$ cat src/rtl/poci_master.sv
// POCI bus master: turns one requester transfer into a SETUP/ACCESS bus cycle and returns a response.
// Latency: accept at edge N, SETUP N+1, ACCESS N+2 (+wait states), rsp_valid N+3 at zero wait.
// Backpressure: req_ready only in IDLE; a pending response is held stable until rsp_ready.
module poci_master #(
  parameter int TIMEOUT = 255
) (
  input  logic        pclk,
  input  logic        preset,
  input  logic        req_valid,
  output logic        req_ready,
  input  logic        req_write,
  input  logic [31:0] req_addr,
  input  logic [31:0] req_wdata,
  output logic        rsp_valid,
  input  logic        rsp_ready,
  output logic [31:0] rsp_rdata,
  output logic        rsp_err,
  output logic        rsp_timeout,
  output logic [31:0] paddr,
  output logic        pwrite,
  output logic [31:0] pwdata,
  output logic        psel,
  output logic        penable,
  input  logic [31:0] prdata,
  input  logic        pready,
  input  logic        pslverr
);

  typedef enum logic [1:0] {
    IDLE   = 2'd0,
    SETUP  = 2'd1,
    ACCESS = 2'd2,
    RESP   = 2'd3
  } state_t;

  // Last wait-counter value before the transfer is abandoned.
  localparam logic [15:0] WAIT_LAST = 16'(TIMEOUT - 1);

  state_t      state;
  logic [15:0] wait_cnt;

  // Transfer sequencer; every bus and response output is a register.
  always_ff @(posedge pclk or posedge preset) begin
    if (preset) begin
      state       <= IDLE;
      req_ready   <= 1'b1;
      psel        <= 1'b0;
      penable     <= 1'b0;
      pwrite      <= 1'b0;
      paddr       <= 32'd0;
      pwdata      <= 32'd0;
      rsp_valid   <= 1'b0;
      rsp_rdata   <= 32'd0;
      rsp_err     <= 1'b0;
      rsp_timeout <= 1'b0;
      wait_cnt    <= 16'd0;
    end else begin
      case (state)
        IDLE: begin
          if (req_valid) begin
            paddr     <= {req_addr[31:2], 2'b00};
            pwrite    <= req_write;
            pwdata    <= req_wdata;
            psel      <= 1'b1;
            penable   <= 1'b0;
            req_ready <= 1'b0;
            state     <= SETUP;
          end
        end
        SETUP: begin
          penable  <= 1'b1;
          wait_cnt <= 16'd0;
          state    <= ACCESS;
        end
        ACCESS: begin
          // A ready slave wins over the timeout in the same cycle.
          if (pready) begin
            rsp_rdata   <= pwrite ? 32'd0 : prdata;
            rsp_err     <= pslverr;
            rsp_timeout <= 1'b0;
            psel        <= 1'b0;
            penable     <= 1'b0;
            rsp_valid   <= 1'b1;
            state       <= RESP;
          end else if (wait_cnt == WAIT_LAST) begin
            rsp_rdata   <= 32'd0;
            rsp_err     <= 1'b1;
            rsp_timeout <= 1'b1;
            psel        <= 1'b0;
            penable     <= 1'b0;
            rsp_valid   <= 1'b1;
            state       <= RESP;
          end else begin
            wait_cnt <= wait_cnt + 16'd1;
          end
        end
        RESP: begin
          if (rsp_ready) begin
            rsp_valid <= 1'b0;
            req_ready <= 1'b1;
            state     <= IDLE;
          end
        end
        default: state <= IDLE;
      endcase
    end
  end

endmodule
$ cat config.mk
export PLATFORM = asap7
export DESIGN_NAME = poci_master
export DESIGN_NICKNAME = d
export VERILOG_FILES = /design/src/rtl/poci_master.sv
export SDC_FILE = /design/constraint.sdc
export NUM_CORES = 1
export LEC_CHECK = 0
export BUFFER_PORTS_ARGS = -buffer_cell BUFx4_ASAP7_75t_R
export CAP_MARGIN = 20
export CELL_PAD_IN_SITES_DETAIL_PLACEMENT = 2
export CELL_PAD_IN_SITES_GLOBAL_PLACEMENT = 2
export CORE_MARGIN = 1
export CORE_UTILIZATION = 30
export CORNER = WC
export DETAILED_ROUTE_END_ITERATION = 10
export PLACE_DENSITY_LB_ADDON = 0.2
export SLEW_MARGIN = 20
export SYNTH_ARGS = -nofsm -noshare
export SYNTH_HDL_FRONTEND = slang
export SYNTH_SLANG_ARGS = --single-unit
$ cat constraint.sdc
# times in ps, capacitances in fF
create_clock -name pclk -period 2100 [get_ports pclk]
set_input_delay 105 -clock pclk [delete_from_list [all_inputs] [get_ports pclk]]
set_output_delay 105 -clock pclk [all_outputs]
set_load 1 [all_outputs]
Yosys cells after proc, flatten, opt, wreduce, memory -nomap -nowiden
Index checks and enable logic that the tools add are counted.
{"block": "totals", "elab_cells": 62, "output_inout_bits": 103, "reg_bits": 119, "inputBits": 103}
{"block": "op_classes", "eq_ne": 9, "muxes": 25, "n_reduce_logical": 15, "add_sub_neg": 1}
{"op": "$mux 32", "n": 3}
{"op": "$mux 16", "n": 2}
{"op": "$pmux 16 s2", "n": 1}
{"op": "$reduce_and 3->1", "n": 6}
{"op": "$add 16x1->16 const B", "n": 1}
{"op": "$eq 16x8->1 const B", "n": 1}
{"op": "$mux 1", "n": 10}
{"op": "$reduce_bool 2->1", "n": 5}
{"op": "$mux 2", "n": 4}
{"op": "$ne 2x2->1 const B", "n": 4}
{"op": "$pmux 2 s4", "n": 1}
{"op": "$pmux 1 s2", "n": 3}
{"op": "$eq 2x2->1 const B", "n": 2}
{"op": "$reduce_and 2->1", "n": 2}
{"op": "$ne 3x3->1 const B", "n": 1}
{"op": "$pmux 1 s3", "n": 1}
{"op": "$reduce_bool 3->1", "n": 1}
{"op": "$eq 2x1->1 const B", "n": 1}
{"op": "$logic_not 2->1", "n": 1}

Logic depth before layout (Yosys ltp)
Gate-level depths: netlist of the first run.
{"block": "depth", "word_depth": 4, "ltp_mapped": 7, "mapped_depth_nobuf": 5}

Worst setup path after synthesis of the first run
No wires, ideal clock.
{"block": "synth_timing", "path_type": "register to register", "from": "register wait_cnt[2]", "to": "register wait_cnt[14]", "synth_period_minus_slack_ps": 508.7, "setup_slack_ps": 1591.3, "arrival_ps": 496.7, "t_required_ps": 2087.9, "setup_ps": 12.1, "path_stages_with_launch": 6, "n_path_buf": 0, "cell_sequence": "DFFASRHQNx1 OR4x1 OR5x2 OR5x1 OA211x2 AO21x2"}
{"block": "synth_via", "elab_chain_len": 4, "elab_cells_between_ends": 7, "cone_classes": "add/sub: 1; eq/ne: 2; mux: 3; reduce/logical: 1"}
{"item": "start, declared", "line_no": "40", "text": "logic [15:0] wait_cnt;"}
{"item": "start signal, assigned", "line_no": "94", "text": "wait_cnt <= wait_cnt + 16'd1;"}
{"item": "$add 16x1->16", "line_no": "94"}
{"item": "$mux 16", "line_no": "85", "text": "end else if (wait_cnt == WAIT_LAST) begin"}
{"item": "$mux 16", "line_no": "77", "text": "if (pready) begin"}
{"item": "$pmux 16 s2", "line_no": "58", "text": "case (state)"}
Parallel ways exist; a longest one is shown, timed or not. The select of a mux whose other input is x is not followed.
A chain may end at the register's enable or synchronous reset.

Final worst setup path of the first run
{"block": "layout_timing", "from": "register state[1]", "to": "register pwdata[30]"}
{"block": "layout_via", "elab_chain_len": 2}
{"item": "start, declared", "line_no": "39", "text": "state_t state;"}
{"item": "start signal, assigned", "line_no": "45", "text": "state <= IDLE;"}
{"item": "start signal, assigned", "line_no": "67", "text": "state <= SETUP;"}
{"item": "start signal, assigned", "line_no": "73", "text": "state <= ACCESS;"}
{"item": "$logic_not 2->1", "line_no": "58"}
{"item": "$reduce_and 2->1 (no source line)"}
{"item": "end signal, assigned", "line_no": "63", "text": "pwdata <= req_wdata;"}
{"item": "end, declared", "line_no": "21", "text": "output logic [31:0] pwdata,"}
No other way between the ends.

==> results.md, run 1 <==
CTS:
- The clock tree from TritonCTS is done.
- The number of buffers inserted during clock tree synthesis is 17.
- The number of buffers added for setup after CTS is 0.
- The clock slew at the register clock pins of the worst setup and hold paths is 23 ps.
- The number of buffers on the longest clock path is 2.
- The buffer cell driving the clock tree root is BUFx4.
- For this design, the CTS-stage hold fixing added 0 buffers.
- The count of H-tree levels built during CTS is 4.
- The clock reaches the later pin of the worst-skew pair after around 120 ps.
- The number of resized instances in the post-cts repair step is 0.
- Clock tree synthesis found a total of 119 sinks.

Layout:
- Of the cells placed in the final design, the portion with a size suffix greater than 1 is 0.367.
- The final net count is 963.
- The post-layout instance count excluding filler cells is 991.
- The area growth from synthesis to layout is 41.0%.
- After routing the design area is 112 µm².
- The number of diodes added for antenna fixing is 0.

Power and ir drop:
- The static leakage is between 1000 and 1500 nW.
- IR analysis of the VDD net gives a maximum drop of 870 µV.
- The power density normalized to cell area is ~2300 nW/µm².

Synth:
- The async set or reset register ratio after synthesis is 1.00.
- By count the netlist is led by 123 x INVx1, 119 x DFFASRHQNx1, 68 x NAND2x1.
- The share of synthesized area in the top cell type comes to 0.568.
- In this run, distinct cell masters in the synthesized netlist total 28.
- The biggest area consumer among synthesized cells is DFFASRHQNx1.
- By area the synthesized netlist is led by DFFASRHQNx1 57%, OA21x2 8.0%, NAND2x1 7.5%.
- The complex-gate fraction of the synthesized area is 0.160.
- Among all cell types in the netlist, the one instantiated most often is INVx1.
- The adder and majority cell fraction of the synthesized area is 0.
- The number of warnings reported in the yosys synthesis log is 1.
- The post-synthesis share of cell area spent on xor and xnor gates is 0.00202.
- After synthesis the cells add up to 79.4 µm².
- The synthesized instance count is between 500 and 600.
- The synthesized-area fraction occupied by and/or/nand/nor cells is 0.167.
- The most used flip-flop cell after synthesis is DFFASRHQNx1.
- Each instance of the synthesized netlist takes up on average 0.144 µm².
- The post-synthesis sequential area ratio is 0.568.
- The combinational family with the most area after synthesis is simple AND/OR/NAND/NOR gates.
- The register bit total from synthesis is 119.

Critical path:
- The termination of the worst setup path is pwdata[30]$_DFFE_PP0P_.
- The worst setup path is launched from a register.
- The startpoint-to-endpoint class of the critical path is register to register.
- The worst setup path startpoint is state[1]$_DFFE_PP0P_.
- Data on the critical path arrives at its endpoint at 770 ps.
- The worst reg2reg path startpoint is state[1]$_DFFE_PP0P_.
- The count of cells along the worst register-to-register path is 8.
- In this run the critical register-to-register path is captured at pwdata[30]$_DFFE_PP0P_.
- At the worst endpoint, the required time is 2189 ps.
- The worst setup slack for register-to-register paths is 1419 ps.
- The nature of the critical path endpoint is a register.
- In this run the worst path has a maximum fanout of 49.

Hold path:
- The min-delay analysis places its worst path in the category input pin to register.

Timing:
- The number of slew-limit violations in the final report is 0.
- Hold is met by 26.5 ps.
- At the pin with the least slew margin, the transition time is 237 ps.
- The worst clock skew is between 7 and 8 ps.
- The setup total negative slack is 0 ps.
- The total count of hold-check failures in the final report is 0.
- Measured against its own limit, the worst slew margin works out to 0.259.
- The final setup violation count is 0.
- For this run, the top clock speed supported by timing is about 1500 MHz.
- Setup repair after global routing left no endpoint under its margin.
- The post-layout minimum cycle time is 681 ps.
- The share of the clock period used by the worst path after layout is 0.324.

Die:
- The vertical die dimension is 18.3 µm.
- The total number of placement rows is 59.
- For this configuration, the core starts out at a cell density of 0.308.
- The number of top-level pins is 206.
- The die outline width is 18.3 µm.
- The placeable core area is 258 µm².
- The die covers 334 µm².

Global route:
- The number of global-route vias before repair came to approximately 6000.
- The total routing usage reported by global routing is 0.0758.
- The total overflow reported by the global router is 0.
- The first global-routing pass estimated between 3 and 4 mm of wire.
- The maximum number of pins on one net before global-route repair is 78.

Drt:
- The average wire length per cell after detail routing is 2.09 µm.
- In this run, the number of DRC markers left after iteration 0 of detailed routing was 134.
- In the routed design, unresolved DRC markers number 0.
- Detailed routing inserted a total of 5990 vias.
- The final antenna-violating net count is 0.
- The final layout contains routed wiring with a total length of 2.07 mm.
- The number of detailed-routing iterations run before antenna repair is 2.
- In the routed layout, each cell is associated on average with a via count of 6.04.

Placement:
- The global placement routability congestion is around 0.51.
- In this run, placement finished with an instance count of ~960.
- In this run the tool buffered the top-level ports with between 200 and 250 buffer cells.
- The wire-length estimate of the detail-placed layout is 1.52 mm.
- The placement-stage cell area is 106 µm².

Flow run:
- The number of max-cap violations is 0.

Run status:
- The run finished with clean final reports.
-- critical path, cell delays in order, from the launching register on --
cell and delay [ps]:
DFFASRHQNx1 156, INVx1 50, OR3x1 72, BUFx5 55, BUFx16f 42, BUFx16f 49, BUFx3 95, NAND2x1 44
OA21x2 39
-- worst min path at each step --
stage	slack [ps]	depth (start not counted)	from	to
floorplan	80	1	rsp_valid$_DFFE_PP0P_	rsp_valid$_DFFE_PP0P_
global placement	85	1	rsp_err$_DFFE_PP0P_	rsp_err$_DFFE_PP0P_
detailed placement	86	1	rsp_err$_DFFE_PP0P_	rsp_err$_DFFE_PP0P_
CTS	23	2	req_addr[29]	paddr[29]$_DFFE_PP0P_
global route	18	2	req_addr[27]	paddr[27]$_DFFE_PP0P_
finish	26	2	req_addr[5]	paddr[5]$_DFFE_PP0P_
-- area by class of cell --
cell class	instances	area [µm²]
Fill cell	1658	146
Sequential cell	119	45.1
Multi-Input combinational cell	269	26.1
Timing Repair Buffer	208	21.6
Inverter	124	5.48
Tie cell	121	5.29
Clock buffer	19	3.62
Tap cell	118	3.44
Clock inverter	13	1.21
-- layer usage --
layer / GRT usage / vias to the layer above / wire (µm)
M2: 0.162 / 3309 / 805
M1: - / 2247 / -
M4: 0.0343 / 124 / 178
M7: 0 / - / 0
M5: 0.0346 / 0 / 128
M6: 0 / 0 / 0
M3: 0.143 / 310 / 960
-- kinds of logic (layout without fill, tap and decap cells) --
kind of cell	after synthesis	after routing
simple gates	142	142
other cells	2	121
compound gates	126	126
xor+xnor	1	1
flops	119	119
buf+inv	160	364
-- layout by cell type (no fill, tap or decap), types with 2 or more instances in the layout --
master / netlist / final
BUFx4: 0 / 202
INVx1: 123 / 122
DFFASRHQNx1: 119 / 119
TIEHIx1: 1 / 119
NAND2x1: 68 / 68
OA21x2: 62 / 62
AO21x1: 42 / 42
AND4x1: 33 / 33
BUFx10: 0 / 16
AND3x1: 10 / 10
OR3x1: 8 / 8
OAI21x1: 7 / 7
OR4x1: 5 / 5
OA211x2: 5 / 5
NOR2x1: 5 / 5
INVx4: 0 / 5
INVx3: 0 / 4
INVx6: 0 / 4
OR2x2: 3 / 3
OR5x1: 3 / 3
AOI21x1: 3 / 3
AND2x2: 3 / 3
AOI22x1: 3 / 3
BUFx2: 36 / 3
OR5x2: 2 / 2
AO32x1: 2 / 2
TIELOx1: 1 / 2
BUFx16f: 0 / 2
BUFx5: 0 / 2
-- metrics by stage --
stage               setup slack [ps]  total power [mW]  utilization
floorplan                       1271             0.158            -
global placement                1451             0.200        0.412
detailed placement              1445             0.202        0.412
CTS                             1440             0.257        0.431
global route                    1400             0.267        0.434
finish                          1419             0.256        0.434
-- report_power, final --
group / internal, mW / total [mW] / switching [mW]
Sequential: 0.0783 / 0.0922 / 0.0136
Combinational: 0.0627 / 0.109 / 0.0453
Clock: 0.0305 / 0.0547 / 0.0241
Total: 0.172 / 0.256 / 0.0829
-- sequential cells by signal, indices dropped and copies added, names as in the netlist --
name and flops:
req_ready 1, rsp_valid 1, pwdata 32, state 2, rsp_rdata 32, paddr 30
psel 1, pwrite 1, rsp_err 1, rsp_timeout 1, wait_cnt 16, penable 1
No activity file was read; power rests on OpenSTA's default activity.
==> run 2, diff against run 1 <==
Settings changed: ABC_AREA set to 1.
Clock period 2100 ps to 565 ps, I/O delays scaled along.
==> results.md, run 2 <==
Run status:
- Result of the run: completed (unchanged).

Global route:
- The number of global-route vias before repair is 8077 (was 6103).
- The wire length of the first global-routing pass is 4.31 mm (was 3.27 mm).
- The total routing usage reported by global routing is 0.0947 (was 0.0758).
- The total overflow reported by the global router is 0 (unchanged).
- The maximum number of pins on one net before global-route repair came to 73 (was 78).

CTS:
- The number of buffers on the longest clock path is 2 (unchanged).
- The total of hold buffers inserted after clock tree synthesis is 225 (was 0).
- The buffer cell driving the clock tree root is BUFx4 (unchanged).
- The clock tree from TritonCTS is done (unchanged).
- The clock sink count is 119 (unchanged).
- The count of H-tree levels built during CTS is 4 (unchanged).
- The number of buffers added for setup after CTS is 0 (unchanged).
- The number of resized instances in the post-cts repair step is 0 (unchanged).
- The number of buffers inserted during clock tree synthesis is 17 (unchanged).
- The clock slew at the register clock pins of the worst setup and hold paths is 24 ps (was 23 ps).
- The worst-skew pair later-pin latency was 125 ps (was 123 ps).

Synth:
- The area of the mapped netlist is 88.2 µm² (was 79.4 µm²).
- Largest cells by area after synthesis: DFFASRHQNx1 51%, NOR2x1 13%, AO21x1 11% (was DFFASRHQNx1 57%, OA21x2 8.0%, NAND2x1 7.5%).
- The register bit total from synthesis is 119 (unchanged).
- The share of the synthesized area in the top cell type came to 0.512 (was 0.568).
- The synthesized area per cell is 0.134 µm² (was 0.144 µm²).
- The biggest area consumer among synthesized cells is DFFASRHQNx1 (unchanged).
- The prevailing post-synth register cell is DFFASRHQNx1 (unchanged).
- The number of warnings reported in the yosys synthesis log is 1 (unchanged).
- The most instantiated library cell after synthesis is NOR2x1 (was INVx1).
- List of most frequent post-synthesis cells: 130 x NOR2x1, 126 x INVx1, 119 x DFFASRHQNx1 (was 123 x INVx1, 119 x DFFASRHQNx1, 68 x NAND2x1).
- The async set or reset register ratio after synthesis is 1.00 (unchanged).
- The synthesized instance count was 656 (was 550).
- The count of unique library cells instantiated by Yosys is 29 (was 28).
- The post-synthesis sequential area ratio is 0.512 (was 0.568).

Drt:
- The M4 wire length is 183 µm (was 178 µm).
- The wire length after detailed routing is 2.97 mm (was 2.07 mm).
- The final antenna-violating net count is 0 (unchanged).
- The residual DRC count was 0 (unchanged).
- The via density per instance is 5.74 (was 6.04).
- The violation count after the first detailed-route iteration was 195 (was 134).
- The average wire length per cell after detail routing is 2.15 µm (was 2.09 µm).
- The M2 wire length is 1.07 mm (was 805 µm).
- The count of vias placed by the detailed router was 7928 (was 5990).
- The number of detailed-routing iterations run before antenna repair is 3 (was 2).
- The sum of M3 wire segment lengths after detailed routing was 1.58 mm (was 960 µm).

Critical path:
- The most used cell along the critical path is NOR2x1 (was BUFx16f).
- The maximum fanout along the worst path is 45 (was 49).
- The biggest cell delay along the critical path is 112 ps (was 156 ps).
- The buffer and inverter count on the worst path is 1 (was 5).
- The nature of the critical path endpoint is a register (unchanged).
- The critical path required time was 651 ps (was 2189 ps).
- Cells traversed along the worst timing path: NOR2x1 -> NAND2x1 -> NOR2x1 -> AOI21x1 -> NOR2x2 -> BUFx5 -> NOR2x1 -> AO21x1 (was INVx1 -> OR3x1 -> BUFx5 -> BUFx16f -> BUFx16f -> BUFx3 -> NAND2x1 -> OA21x2).
- The kind of cell with the highest combined delay on the critical path is simple AND/OR/NAND/NOR gates (was buffers and inverters).
- The element type at the critical path start is a register (unchanged).
- The critical path's slowest cell is DFFASRHQNx1 (unchanged).
- The startpoint-to-endpoint class of the critical path is register to register (unchanged).
- The data arrival time at the worst-slack endpoint came to 600 ps (was 770 ps).

Timing:
- The total count of hold-check failures in the final report was 0 (unchanged).
- The worst clock skew is 8.82 ps (was 7.94 ps).
- The setup total negative slack came to 0 ps (unchanged).
- The actual transition at the worst max-transition pin is 205 ps (was 237 ps).
- The worst slew slack as a fraction of its limit was 0.359 (was 0.259).
- The share of the clock period used by the worst path after layout is 0.909 (was 0.324).
- Setup repair after global routing missed its margin: no (unchanged).
- The number of slew-limit violations in the final report came to 0 (unchanged).
- The highest attainable clock frequency was 1950 MHz (was 1470 MHz).
- The post-layout minimum cycle time is 514 ps (was 681 ps).
- The final setup violation count is 0 (unchanged).

Power and ir drop:
- The static leakage is 1540 nW (was 1160 nW).
- The peak supply drop is 2720 µV (was 870 µV).
- The power density normalized to cell area is 8140 nW/µm² (was 2280 nW/µm²).
- The overall power after layout is 1.15 mW (was 0.256 mW).

Layout:
- The share of cells above drive strength 1 is 0.436 (was 0.367).
- The cell area after layout is 141 µm² (was 112 µm²).
- Largest registers ranked by flip-flop count: pwdata x32, rsp_rdata x32, paddr x30 (unchanged).
- The most common library cell in the layout ignoring fill and taps is BUFx2 (was BUFx4).
- The number of diodes added for antenna fixing is 0 (unchanged).
- The post-layout instance count excluding filler cells is 1382 (was 991).
- The area growth from synthesis to final layout is 59.6% (was 41.0%).
- The final net count was 1346 (was 963).
- Highest-count cells in the layout ignoring fill and taps: 277 x BUFx2, 202 x BUFx4, 130 x NOR2x1 (was 202 x BUFx4, 122 x INVx1, 119 x DFFASRHQNx1, 119 x TIEHIx1, 68 x NAND2x1).

Placement:
- The placement-stage cell area is 116 µm² (was 106 µm²).
- The total instance count after detailed placement is 1085 (was 957).
- The count of input and output buffers is 201 (unchanged).
- The half-perimeter wire length after placement is 1.66 mm (was 1.52 mm).
- The global placement routability congestion is 0.543 (was 0.514).

Die:
- The area of the die is 366 µm² (was 334 µm²).
- The die outline width came to 19.1 µm (was 18.3 µm).
- The number of top-level pins is 206 (unchanged).
- The total number of placement rows was 63 (was 59).
- The vertical die dimension is 19.1 µm (was 18.3 µm).
- The initial cell density of the core was 0.304 (was 0.308).
- The placeable core area is 290 µm² (was 258 µm²).

Hold path:
- The classification of the worst-slack hold path was input pin to register (unchanged).

Flow run:
- The number of max-cap violations is 0 (unchanged).
run 2: cell count changes after synthesis, sizes merged, moves of 4 or more:
| cell | delta |
|---|---|
| AND4 | -29 |
| OA211 | -5 |
| NAND3 | +4 |
| OR5 | -5 |
| INV | +4 |
| AND3 | +23 |
| AOI21 | +5 |
| NAND2 | -21 |
| OR3 | -7 |
| AO21 | +70 |
| AND2 | +5 |
| NOR2 | +126 |
| OA21 | -58 |
run 2: worst register-to-register path, stage by stage (launching register included):
cell and delay [ps]:
DFFASRHQNx1 112, NOR2x1 55, NAND2x1 35, NOR2x1 22
AOI21x1 62, NOR2x2 34, BUFx5 77, NOR2x1 41
AO21x1 37
run 2: layout make-up:
type | count | area, µm²
Multi-Input combinational cell | 371 | 34.2
Tie cell | 121 | 5.29
Fill cell | 2060 | 150
Timing Repair Buffer | 485 | 41.9
Sequential cell | 119 | 45.1
Inverter | 128 | 5.69
Clock inverter | 13 | 1.21
Clock buffer | 19 | 3.62
Tap cell | 126 | 3.67
run 2: path summary, 6_finish.rpt:
check | startpoint | to | slack, ps | cells after the start
max in group asynchronous | preset | rsp_rdata[3]$_DFFE_PP0P_ | 417 | 6
setup reg to reg | wait_cnt[2]$_DFFE_PP0P_ | rsp_rdata[25]$_DFFE_PP0P_ | 51 | 8
hold reg to reg | psel$_DFFE_PP0P_ | psel$_DFFE_PP0P_ | 86 | 1
min in group asynchronous | preset | rsp_rdata[21]$_DFFE_PP0P_ | 15 | 5
hold / removal | req_wdata[2] | pwdata[2]$_DFFE_PP0P_ | 7 | 4
setup / recovery | wait_cnt[2]$_DFFE_PP0P_ | rsp_rdata[25]$_DFFE_PP0P_ | 51 | 8
run 2: cell families after synthesis:
kind of cell	after synthesis	share of synthesized area
buf+inv	164	0.0991
other cells	2	0.000992
compound gates	132	0.138
simple gates	235	0.243
flops	119	0.512
xor+xnor	4	0.00728
run 2: power breakdown:
group	internal, mW	leakage, nW	switching (mW)
clock network	0.113	93.9	0.0947
logic	0.322	1190	0.244
registers	0.302	260	0.0679
run 2: stage by stage:
step	hold WS (ps)	setup WS [ps]	util
2_1_floorplan	38.9	112	-
3_3_place_gp	76.4	64.5	0.400
3_5_place_dp	76.8	62.9	0.400
4_1_cts	-33.6	58.7	0.473
5_1_grt	0.309	29.0	0.485
6_report	7.01	51.3	0.485
run 2: per-layer routing:
metal | track usage | share of wire | vias to the layer above
M1 | - | - | 3055
M2 | 0.188 | 0.36 | 4331
M6 | 0 | 0 | 0
M3 | 0.210 | 0.53 | 391
M4 | 0.0309 | 0.062 | 151
M7 | 0 | 0 | -
M5 | 0.0305 | 0.046 | 0
